File: src/rtl/alu_issue_arb.sv
// -----------------------------------------------------------------------------
// alu_issue_arb
//
// Purpose:
//   Shares NUM_FU ALU function units among NUM_REQ ready reservation-station
//   entries. Each cycle up to NUM_FU requesters are paired with free FUs. The
//   requester scan starts at a round-robin pointer, and free FUs are taken in
//   ascending index. A per-FU busy flag is held from issue until the FU reports
//   completion, or until a pipeline squash.
//
// Configuration macro:
//   ALU_ARB_DONE_BYPASS_EN - when defined, a busy FU that asserts fu_done counts
//                            as free in that same cycle and can be re-issued.
//                            When undefined, an FU freed by fu_done can only be
//                            granted from the next cycle.
//
// Ports:
//   clock           in   1              system clock, all state on posedge
//   reset           in   1              asynchronous active-high reset
//   req             in   NUM_REQ        bit i: RS entry i has an ALU op ready
//   squash          in   1              flush; kills all in-flight FU ops
//   fu_done         in   NUM_FU         bit k: FU k produced its result
//   req_grant       out  NUM_REQ        bit i: entry i issued this cycle
//   fu_issue_valid  out  NUM_FU         bit k: FU k receives a new op
//   fu_issue_idx    out  NUM_FU*REQ_W   slice k: requester index sent to FU k
//   fu_busy         out  NUM_FU         registered busy flags
// -----------------------------------------------------------------------------
module alu_issue_arb #(
  parameter  int NUM_REQ = 4,
  parameter  int NUM_FU  = 2,
  localparam int REQ_W   = $clog2(NUM_REQ)
) (
  input  logic                    clock,
  input  logic                    reset,
  input  logic [NUM_REQ-1:0]      req,
  input  logic                    squash,
  input  logic [NUM_FU-1:0]       fu_done,
  output logic [NUM_REQ-1:0]      req_grant,
  output logic [NUM_FU-1:0]       fu_issue_valid,
  output logic [NUM_FU*REQ_W-1:0] fu_issue_idx,
  output logic [NUM_FU-1:0]       fu_busy
);

  logic [NUM_FU-1:0] busy_q, busy_d;
  logic [REQ_W-1:0]  rr_ptr_q, rr_ptr_d;

  logic [NUM_FU-1:0] fu_free;
  logic [NUM_FU-1:0] fu_avail;
  logic [REQ_W-1:0]  cand;
  logic [REQ_W-1:0]  last_idx;
  logic              any_grant;
  logic              placed;
  int                scan;
  int                nxt_ptr;

`ifdef ALU_ARB_DONE_BYPASS_EN
  // A completing FU can accept a new op in the same cycle.
  assign fu_free = ~busy_q | (busy_q & fu_done);
`else
  assign fu_free = ~busy_q;
`endif

  // Allocation: walk requesters from rr_ptr with wrap-around. Each active
  // requester takes the lowest-indexed FU still available. This pairs the j-th
  // active requester with the j-th free FU and stops naturally once either
  // list runs out.
  always_comb begin
    // NOTE: every output of this block gets a default before any condition,
    // so no path leaves a value held and no latch is inferred.
    req_grant      = '0;
    fu_issue_valid = '0;
    fu_issue_idx   = '0;
    fu_avail       = fu_free;
    any_grant      = 1'b0;
    last_idx       = rr_ptr_q;
    cand           = '0;
    placed         = 1'b0;
    scan           = 0;
    if (!reset && !squash) begin
      for (int j = 0; j < NUM_REQ; j++) begin
        // NOTE: blocking assignments are used here on purpose. Each loop
        // iteration must see fu_avail as updated by the earlier iterations.
        scan = int'(rr_ptr_q) + j;
        if (scan >= NUM_REQ) scan = scan - NUM_REQ;
        cand   = REQ_W'(scan);
        placed = 1'b0;
        if (req[cand]) begin
          for (int k = 0; k < NUM_FU; k++) begin
            if (!placed && fu_avail[k]) begin
              placed                         = 1'b1;
              fu_avail[k]                    = 1'b0;
              fu_issue_valid[k]              = 1'b1;
              fu_issue_idx[k*REQ_W +: REQ_W] = cand;
              req_grant[cand]                = 1'b1;
              last_idx                       = cand;
              any_grant                      = 1'b1;
            end
          end
        end
      end
    end
  end

  // Busy next state. Squash clears all flags. An issue sets the flag even if
  // fu_done is asserted in the same cycle, because the new op is now in flight.
  // fu_done on an idle FU clears a bit that is already 0, so it has no effect.
  always_comb begin
    busy_d = busy_q;
    for (int k = 0; k < NUM_FU; k++) begin
      if (squash)                 busy_d[k] = 1'b0;
      else if (fu_issue_valid[k]) busy_d[k] = 1'b1;
      else if (fu_done[k])        busy_d[k] = 1'b0;
    end
  end

  // The pointer moves to the entry after the last one granted in scan order.
  // It holds when nothing is granted, and also during a squash.
  always_comb begin
    rr_ptr_d = rr_ptr_q;
    nxt_ptr  = int'(last_idx) + 1;
    if (nxt_ptr >= NUM_REQ) nxt_ptr = 0;
    if (!squash && any_grant) rr_ptr_d = REQ_W'(nxt_ptr);
  end

  always_ff @(posedge clock or posedge reset) begin
    // NOTE: sequential state uses non-blocking assignments only, so every
    // flop samples values from before the clock edge.
    if (reset) begin
      busy_q   <= '0;
      rr_ptr_q <= '0;
    end else begin
      busy_q   <= busy_d;
      rr_ptr_q <= rr_ptr_d;
    end
  end

  assign fu_busy = busy_q;

endmodule

File: config.mk
export PLATFORM = ihp-sg13g2
export DESIGN_NAME = alu_issue_arb
export DESIGN_NICKNAME = d
export VERILOG_FILES = /design/src/rtl/alu_issue_arb.sv
export SDC_FILE = /design/constraint.sdc
export NUM_CORES = 1
export LEC_CHECK = 0
export BUFFER_PORTS_ARGS = -buffer_cell sg13g2_buf_2
export CAP_MARGIN = 20
export CORE_UTILIZATION = 40
export CTS_BUF_LIST = sg13g2_buf_4 sg13g2_buf_8 sg13g2_buf_16
export DETAILED_ROUTE_END_ITERATION = 8
export PLACE_DENSITY = 0.67
export SLEW_MARGIN = 10
export SYNTH_ARGS = -nofsm -noshare
export SYNTH_HDL_FRONTEND = slang
export SYNTH_SLANG_ARGS = --single-unit
File: constraint.sdc
create_clock -name clock -period 3.1 [get_ports clock]
set_input_delay 0.155 -clock clock [delete_from_list [all_inputs] [get_ports clock]]
set_output_delay 0.155 -clock clock [all_outputs]
set_load 0.02 [all_outputs]
# Word-level counts from Yosys, hierarchy flattened

Index checks and enable logic that the tools add are counted.

Bits in registers: 4
Output and inout port bits: 12
Bits of input ports: 9
Word-level logic and storage cells: 176

Magnitude comparators: 13
Multiplexer cells: 126
Bitwise operators: 8
Reduce and logical (&&, ||, !) cells: 18
Add/subtract/negate cells: 8

Operators with widths:

| kind                | count |
|---|---|
| $mux 4              | 29 |
| $mux 2              | 41 |
| $mux 1              | 48 |
| $or 4x4->4          | 7 |
| $ge 3x3->1 const B  | 4 |
| $lt 2x3->1 const B  | 4 |
| $logic_and 1x1->1   | 10 |
| $bmux 1 s2          | 4 |
| $demux 1 s2         | 4 |
| $ge 2x1->1 const B  | 4 |
| $sub 2x1->2 const B | 4 |
| $add 2x1->3 const B | 2 |
| $add 2x2->3 const B | 2 |
| $logic_not 1->1     | 6 |
| $reduce_bool 3->1   | 2 |
| $ge 2x3->1 const B  | 1 |
| $not 2->2           | 1 |

# Longest topological paths before layout

Gate-level depths: netlist of the first run.

Depth after elaboration: 39
Gate-level depth with buffers: 9
Mapped depth without buffers: 7

# Worst setup path after synthesis of the first run

No wires, ideal clock.

Path kind: reg2out
Start point: register rr_ptr_q[1]
End point: output port fu_issue_idx[3]
Required time: 2.945 ns
Slack: 1.622 ns
Path buffers: 1
Arrival: 1.323 ns
Cell stages (with the launch flop): 9
Cell sequence: dfrbpq_1 > mux4_1 > buf_4 > inv_2 > mux2_1 > mux2_1 > o21ai_1 > a221oi_1 > nor3_1

Longest elaborated chain between the ends: 23
Elaborated cells on any way between the ends: 59
Classes of those cells: add/sub (7); order compare (4); mux (42); reduce/logical (6)

Ends and longest elaborated chain:

| element                                   | line | source |
|---|---|---|
| start: declaration                        | 45   | `logic [REQ_W-1:0] rr_ptr_q, rr_ptr_d;` |
| start signal: assignment                  | 133  | `rr_ptr_q <= rr_ptr_d;` |
| $ge 2x3->1 or $sub 2x1->2 (tied branches) | 84   | `if (scan >= NUM_REQ) scan = scan - NUM_REQ;` |
| $mux 2                                    | 84   |  |
| $mux 2                                    | 79   | `if (!reset && !squash) begin` |
| $bmux 1 s2                                | 87   | `if (req[cand]) begin` |
| $mux 1 (implied by the code)              | 87   |  |
| $mux 2                                    | 87   |  |
| $mux 2                                    | 79   |  |
| $mux 1                                    | 89   | `if (!placed && fu_avail[k]) begin` |
| [7 not listed]                            | n/a  |  |
| $logic_and 1x1->1                         | 89   |  |
| $mux 1                                    | 89   |  |
| $mux 2                                    | 87   |  |
| $mux 2                                    | 79   |  |
| $logic_and 1x1->1                         | 89   |  |
| $mux 2                                    | 89   |  |
| $mux 4 *                                  | 87   |  |
| $mux 4 *                                  | 79   |  |
| end: declaration                          | 40   | `output logic [NUM_FU*REQ_W-1:0] fu_issue_idx,` |

Every way passes the cells marked *; elsewhere a longest branch is shown, timed or not. The select of a mux whose other input is x is not followed.

# Final worst setup path of the first run

Start point: register rr_ptr_q[0]
End point: output port req_grant[0]

Longest elaborated chain between the ends: 38
Elaborated cells on any way between the ends: 101
Classes of those cells: add/sub (7); order compare (12); mux (65); bitwise (7); reduce/logical (10)

Ends and longest elaborated chain:

| element                                                        | line | source |
|---|---|---|
| $ge 2x3->1 or $sub 2x1->2 (tied branches)                      | 84   |  |
| $mux 2                                                         | 84   |  |
| $mux 2                                                         | 79   |  |
| $lt 2x3->1 (implied by the code) or $ge 2x1->1 (tied branches) | 94   | `req_grant[cand] = 1'b1;` |
| $logic_and 1x1->1 (implied by the code)                        | 94   |  |
| $mux 1 (implied by the code)                                   | 94   |  |
| $demux 1 s2                                                    | 94   |  |
| $mux 4                                                         | 89   |  |
| [22 not listed]                                                | n/a  |  |
| $or 4x4->4 (no line)                                           | n/a  |  |
| $mux 4                                                         | 89   |  |
| $mux 4                                                         | 87   |  |
| $mux 4                                                         | 79   |  |
| $or 4x4->4 (no line)                                           | n/a  |  |
| $mux 4                                                         | 89   |  |
| $mux 4 *                                                       | 87   |  |
| $mux 4 *                                                       | 79   |  |
| end: declaration                                               | 38   | `output logic [NUM_REQ-1:0] req_grant,` |

Marks and branches as above.

==> metrics.log, run 1 <==
INFO  metric layout_common_cells = buf_1 (26), a21oi_1 (23), buf_2 (20)
INFO  metric count_of_port_buffers_added_during_placement = 20
INFO  metric timing.critical_path.fanout_max = 8
INFO  metric final_critical_path_setup_slack = 1.19 ns
INFO  metric wp_data_required = 2.94 ns
INFO  metric cpMaxStageDelayCell = dfrbpq_1
INFO  metric vdd_ir_drop_max = 1.94 mV
INFO  metric clock_pin_transition_on_the_worst_setup_and_hold_timing_paths = 0.03 ns
INFO  metric top_delay_family_on_crit_path = buffers and inverters
INFO  metric path_cells = buf_1 > buf_1 > mux4_1 > a22oi_1 > and2_1 > o21ai_1 > o21ai_1 > a21oi_1 > buf_2
INFO  metric grt_max_degree = 9
INFO  metric postSynth.topFlopCell = dfrbpq_1
INFO  metric finish.net_count = 240
INFO  metric netSwitchingPower = 362 µW
INFO  metric fin_tns_setup = 0 ns
INFO  metric synth.ff_latch_count = 4
INFO  metric core-area = 0.00584 mm²
INFO  metric fanout_violations = 0
INFO  metric drt-vias-per-instance = 6.80
INFO  metric syn_area = 0.00243 mm²
INFO  metric drc = 0
INFO  metric max_freq = 525 MHz
INFO  metric mostFrequentLayoutCell = buf_1
INFO  metric cts_sinks = 4
INFO  metric antennaDiodeCount = 0
INFO  metric clock-root-buffer = buf_4
INFO  metric ctsHoldBuffers = 0
INFO  metric hold_crit_path_type = input port to register
INFO  metric timing.final.crit_share = 61.5%
INFO  metric power_frac_clock = 6.5%
INFO  metric well_tap_count = 0
INFO  metric category_of_the_critical_setup_timing_path = register to output pin
INFO  metric power.internal = 398 µW
INFO  metric num_io_pins = 21
INFO  metric fillers = 411
INFO  metric antenna_found_initial = 0
INFO  metric post_synth_mux_area_share = 15.5%
INFO  metric final.min_clock_period = 1.91 ns
INFO  metric final_layout_size_suffix_gt1_share = 12.7%
INFO  metric final_cell_count_no_fill = 229
INFO  metric clk-insertion-delay-late = 0.15 ns
INFO  metric post_detail_place_hpwl = 4590 µm
INFO  metric tritoncts = built
INFO  metric grt_first_pass_wirelength = 9270 µm
INFO  metric rows = 20
INFO  metric worst_setup_path_start_kind = register
INFO  metric synth_compound_gate_area_share = 24.7%
INFO  metric share_of_the_synthesized_netlist_area_taken_by_xor_and_xnor_gates = 2.99%
INFO  metric max_stage_delay = 0.29 ns
INFO  metric first_iter_violations = 191
INFO  metric dp.cells = 226
INFO  metric cellPowerDensity = 301 mW/mm²
INFO  metric die_height = 113 µm
INFO  metric htree_levels = 1
INFO  metric leakage_dissipation = 0.210 µW
INFO  metric crit_path_buffers_inverters = 3
INFO  metric setup.worst_path.end_class = output pin
INFO  metric wl_per_cell = 25.0 µm
INFO  metric drt_first_pass_iters = 4
INFO  metric timing.critical_path.arrival = 1.75 ns
INFO  metric cts_inserted_buffers = 3
INFO  metric drtAntennaViolNets = 0
INFO  metric worst_relative_slew_slack = 88.2%
INFO  metric clock_skew = 0.000137 ns
INFO  metric floorplan.die.width = 113 µm
INFO  metric worstMarginPinSlew = 0.295 ns
INFO  metric number_of_warnings_issued_by_yosys = 1
INFO  metric seq_area_frac_synth = 8.07%
INFO  metric pre_cts_slack = 1.27 ns
INFO  metric share_comb_of_total_power = 79.3%
INFO  metric syn-instance-count = 202
INFO  metric area_fraction_in_and_or_nand_and_nor_cells_after_synthesis = 33.0%
INFO  metric postCtsSetupRepairBufs = 0
INFO  metric area_delta_synth_final = 4.11%
INFO  metric seqPwrFrac = 14.2%
INFO  metric number_of_global_route_vias_before_repair = 1468
INFO  metric run_status = finished, final reports clean
INFO  metric power.switching_fraction = 47.6%
INFO  metric clk_path_buf_depth = 2
INFO  metric max_cap_check_violation_count = 0
INFO  metric place_congestion = 0.475
INFO  metric dieArea = 0.0127 mm²
INFO  metric final_hold_viol_count = 0
INFO  metric hold_ws = 0.212 ns
INFO  metric grt_setup_unrepaired = false
INFO  metric wirelength = 5720 µm
INFO  metric globalRouteOverflowTotal = 0
INFO  metric setup_violations = 0
INFO  metric syn-mean-instance-area = 12.0 µm²
INFO  metric synth_comb_area_leader = simple AND/OR/NAND/NOR gates
INFO  metric number_of_distinct_library_cell_variants_in_the_gate_level_netlist_after_synthesis = 32
INFO  metric syn-num-nets = 211
INFO  metric post_cts.resized_instances = 0
INFO  metric starting_density_of_the_core = 41.6%
INFO  metric grtUsageTotal = 6.36%
INFO  metric via_count = 1558
INFO  metric slew_violations = 0
==> worst paths after layout <==
kind	startpoint	end	slack (ns)	cells past startpoint
worst max register to register	rr_ptr_q[0]$_DFFE_PP0P_	rr_ptr_q[1]$_DFFE_PP0P_	1.26	8
worst max-delay path	rr_ptr_q[0]$_DFFE_PP0P_	req_grant[0]	1.19	9
worst min-delay path	fu_done[0]	fu_busy[0]$_DFFE_PP0P_	0.21	3
worst min register to register	rr_ptr_q[1]$_DFFE_PP0P_	rr_ptr_q[1]$_DFFE_PP0P_	0.43	2
max in group asynchronous	reset	rr_ptr_q[1]$_DFFE_PP0P_	2.78	2
min in group asynchronous	reset	fu_busy[1]$_DFFE_PP0P_	0.30	2
==> worst min-delay path: cells and delay by family <==
| family | cells | cell delay, ns |
|---|---|---|
| AND/OR/NAND/NOR | 2 | 0.12 |
| buffers and inverters | 1 | 0.05 |
==> power by group through the flow <==
stage / Clock (µW) / Sequential [µW] / Combinational, µW
3_5_place_dp: 0 / 108 / 595
2_1_floorplan: 0 / 99.7 / 539
5_1_grt: 54.2 / 110 / 653
3_3_place_gp: 0 / 108 / 594
4_1_cts: 50.1 / 108 / 597
6_report: 49.7 / 108 / 603
==> per-stage QoR <==
stage / total power, µW / instance area, µm² / util [%]
detailed placement: 703 / 2480 / 42.5
global placement: 702 / 2480 / 42.5
floorplan: 639 / 2430 / -
finish: 760 / 2530 / 43.3
CTS: 755 / 2530 / 43.3
global route: 817 / 2530 / 43.3
==> state kept, by name, summed over array words and instances (netlist names) <==
signal    count
rr_ptr_q      2
fu_busy       2
==> per-layer routing <==
layer	wire length (µm)	track usage (%)
Metal2	2800	16.9
Metal4	436	0.190
Metal3	2490	9.29
Metal5	0	0
==> cells in the mapped netlist, drive strengths merged, types with 4 or more instances <==
cell type / n / share of area (%)
a21oi: 25 / 9.8
buf: 22 / 13
nor2: 19 / 5.8
o21ai: 16 / 6.0
inv: 12 / 2.8
nor2b: 11 / 4.1
nor3: 10 / 4.0
nand2: 9 / 2.7
nand2b: 8 / 3.0
nand3: 8 / 3.0
a221oi: 7 / 4.2
a22oi: 7 / 3.1
mux4: 7 / 11
mux2: 6 / 4.5
or2: 6 / 2.2
and3: 5 / 2.6
xnor2: 5 / 3.0
and2: 4 / 1.5
dfrbpq: 4 / 8.1
==> final cells by class <==
type | instances | area, µm² | area share (%)
inverter | 12 | 68.9 | 2.73
sequential | 4 | 196 | 7.75
timing repair buffer | 46 | 370 | 14.6
multi-input combinational | 164 | 1850 | 73.2
clock buffer | 3 | 43.5 | 1.72
==> logic make-up after synthesis <==
family	count (synthesis)
compound gates	58
xor+xnor	5
flops	4
simple gates	88
mux	13
buf+inv	34
No activity file was read; power rests on OpenSTA's default activity.
==> inputs of run 2 (changes only) <==
- ABC_AREA: default -> 1
- CORE_AREA: default -> 18 18 81 84
- CORE_UTILIZATION: 40 -> default
- DIE_AREA: default -> 0 0 99 102
- PLACE_DENSITY: 0.67 -> 0.68
- clock period: 3.1 -> 1.8 ns (I/O delays scaled with it)
==> run 2 against run 1 <==
  * Final cell count down 24%
  * Critical endpoint is now req_grant[3]
  * Highest routed layer unchanged
  * Final area fell by 31%
  * Flip-flop and latch count unchanged
==> metrics.log, run 2 <==
INFO  metric synth.ff_latch_count = 4
INFO  metric critical-path-top-cell-by-count = nor2_2
INFO  metric grt_first_pass_wirelength = 5300 µm
INFO  metric ctsHoldBuffers = 0
INFO  metric yosysMostFrequentCell = nand2_1
INFO  metric timing.final.crit_share = 92.1%
INFO  metric num_io_pins = 21
INFO  metric cts_sinks = 4
INFO  metric clock_skew = 0.000890 ns
INFO  metric drt-vias-per-instance = 5.73
INFO  metric htree_levels = 1
INFO  metric rows = 17
INFO  metric post-synth-top-area-cell = nand2_1
INFO  metric clk_path_buf_depth = 2
INFO  metric path_cells = inv_8 > nor2_2 > nor2_2 > nand2_2 > inv_2 > nor2_2 > nand2_2 > xnor2_1 > nor2_2 > nor2_2 > inv_1 > nand2_1 > a21oi_1 > buf_2
INFO  metric run_status = finished, final reports clean
INFO  metric well_tap_count = 0
INFO  metric dp.cells = 167
INFO  metric synth_area_leaders = nand2_1 (15%), dfrbpq_1 (13%), nand2_2 (10%)
INFO  metric wl_per_cell = 18.6 µm
INFO  metric fin_tns_setup = 0 ns
INFO  metric syn-instance-count = 145
INFO  metric number_of_warnings_issued_by_yosys = 1
INFO  metric final_critical_path_setup_slack = 0.142 ns
INFO  metric wp_data_required = 1.71 ns
INFO  metric r2r_start = rr_ptr_q[0]$_DFFE_PP0P_
INFO  metric globalRouteOverflowTotal = 0
INFO  metric pre_cts_slack = 0.0671 ns
INFO  metric antennaDiodeCount = 0
INFO  metric timing.critical_path.arrival = 1.57 ns
INFO  metric finish.net_count = 186
INFO  metric seq_area_frac_synth = 13.1%
INFO  metric worst_relative_slew_slack = 88.8%
INFO  metric hold_start = fu_done[1]
INFO  metric die_height = 102 µm
INFO  metric hold_crit_path_type = input port to register
INFO  metric dieArea = 0.0101 mm²
INFO  metric clk-insertion-delay-late = 0.15 ns
INFO  metric fanout_violations = 0
INFO  metric place_congestion = 0.436
INFO  metric timing.critical_path.fanout_max = 7
INFO  metric synthTopCellsByCount = nand2_1 (30), a21oi_1 (14), inv_1 (14), nand2_2 (14), nor2_1 (13)
INFO  metric leakage_dissipation = 0.147 µW
INFO  metric antenna_found_initial = 0
INFO  metric max_cap_check_violation_count = 0
INFO  metric syn_area = 0.00150 mm²
INFO  metric cts_inserted_buffers = 3
INFO  metric tritoncts = built
INFO  metric layout_common_cells = nand2_1 (30), buf_2 (20), nand2_2 (14), inv_1 (14), a21oi_1 (14)
INFO  metric final_cell_count_no_fill = 175
INFO  metric slew_violations = 0
INFO  metric setup_violations = 0
INFO  metric vdd_ir_drop_max = 5.24 mV
INFO  metric worst_r2r_path_depth = 14
INFO  metric clock-root-buffer = buf_4
INFO  metric mostFrequentLayoutCell = nand2_1
INFO  metric post_detail_place_hpwl = 2700 µm
INFO  metric multi_input_area = 0.00109 mm²
INFO  metric final.min_clock_period = 1.66 ns
INFO  metric final-seq-area = 200 µm²
INFO  metric count_of_port_buffers_added_during_placement = 20
INFO  metric floorplan.die.width = 99 µm
INFO  metric area_delta_synth_final = 17.0%
INFO  metric max_freq = 603 MHz
INFO  metric starting_density_of_the_core = 37.3%
INFO  metric category_of_the_critical_setup_timing_path = register to output pin
INFO  metric crit_path_buffers_inverters = 4
INFO  metric grtUsageTotal = 4.47%
INFO  metric totalPowerFinal = 1370 µW
INFO  metric core-area = 0.00401 mm²
INFO  metric cellPowerDensity = 781 mW/mm²
INFO  metric syn-num-nets = 154
INFO  metric whs_endpoint = fu_busy[1]$_DFFE_PP0P_
INFO  metric syn-mean-instance-area = 10.3 µm²
INFO  metric hold_depth = 3
INFO  metric top_delay_family_on_crit_path = simple AND/OR/NAND/NOR gates
INFO  metric final_hold_viol_count = 0
INFO  metric wirelength = 3260 µm
INFO  metric drtAntennaViolNets = 0
INFO  metric max_stage_delay = 0.25 ns
INFO  metric drt_first_pass_iters = 4
INFO  metric first_iter_violations = 45
INFO  metric yosys.area.top_type_share = 14.6%
INFO  metric number_of_distinct_library_cell_variants_in_the_gate_level_netlist_after_synthesis = 25
INFO  metric clock_pin_transition_on_the_worst_setup_and_hold_timing_paths = 0.03 ns
INFO  metric worst_setup_path_start_kind = register
INFO  metric grt_max_degree = 9
INFO  metric via_count = 1003
INFO  metric r2r_slack = 0.19 ns
INFO  metric fillers = 277
INFO  metric setup.worst_path.end_class = output pin
INFO  metric postSynth.topFlopCell = dfrbpq_1
INFO  metric cpMaxStageDelayCell = dfrbpq_2
INFO  metric final_layout_size_suffix_gt1_share = 34.3%
INFO  metric worstMarginPinSlew = 0.280 ns
INFO  metric drc = 0
INFO  metric number_of_global_route_vias_before_repair = 941
INFO  metric reg2reg_to = rr_ptr_q[1]$_DFFE_PP0P_
## run 2: cell count changes after synthesis, sizes merged, moves of 8 or more
| cell | change |
|---|---|
| nand2 | +35 |
| buf | -19 |
| a21oi | -11 |
| o21ai | -11 |
| inv | +8 |
| nor2b | -8 |
## run 2: cell type report
class	count	share of cell area, %
Inverter	20	7.68
Timing Repair Buffer	30	15.9
Multi-Input combinational cell	118	62.6
Clock buffer	3	2.49
Sequential cell	4	11.4
## run 2: layer usage
metal,share of wire [%],track usage [%],wire [µm]
Metal3,37,5.95,1200
Metal5,0,0,0
Metal2,62,12.6,2020
Metal4,1.2,0,39
## run 2: what timing repair did
item                       4_1_cts  5_1_grt
setup buffers                    0        5
setup endpoints to repair        5        8
pin swaps                        0        5
resized for setup                1        6
gates cloned                     0        0
## run 2: worst max path at each step
stage	start	end	slack [ns]	cells past startpoint
6_report	rr_ptr_q[1]$_DFFE_PP0P_	req_grant[3]	0.14	14
5_1_grt	rr_ptr_q[1]$_DFFE_PP0P_	req_grant[3]	-0.01	14
4_1_cts	rr_ptr_q[0]$_DFFE_PP0P_	req_grant[3]	0.03	13
3_5_place_dp	rr_ptr_q[0]$_DFFE_PP0P_	rr_ptr_q[1]$_DFFE_PP0P_	0.07	16
3_3_place_gp	rr_ptr_q[0]$_DFFE_PP0P_	rr_ptr_q[1]$_DFFE_PP0P_	0.13	16
2_1_floorplan	rr_ptr_q[0]$_DFFE_PP0P_	rr_ptr_q[1]$_DFFE_PP0P_	0.39	16
## run 2: power by group
group | switching, µW | internal, µW | total [µW]
sequential | 37.4 | 167 | 205
clock | 21.8 | 60.4 | 82.3
combinational | 684 | 395 | 1080
total | 744 | 623 | 1370
## run 2: worst min-delay path, stage by stage
cell      delay, ns
buf_2          0.05
nor3_1         0.03
nand2b_1       0.07
## run 2: per-stage QoR
stage	hold slack [ns]	util (%)	cell area, µm²
after global placement	0.282	40.9	1640
after floorplan	0.216	-	1500
after global routing	0.144	43.6	1750
final	0.135	43.6	1750
after detailed placement	0.292	40.9	1640
after CTS	0.133	42.0	1680
## run 2: logic make-up after synthesis
group	count (synthesis)	share of synthesized area, %
and+or+nand+nor	91	53.6
DFF	4	13.1
buffers and inverters	23	14.1
AOI/OAI and AO/OA	26	18.2
xor gates and xnor gates	1	0.971
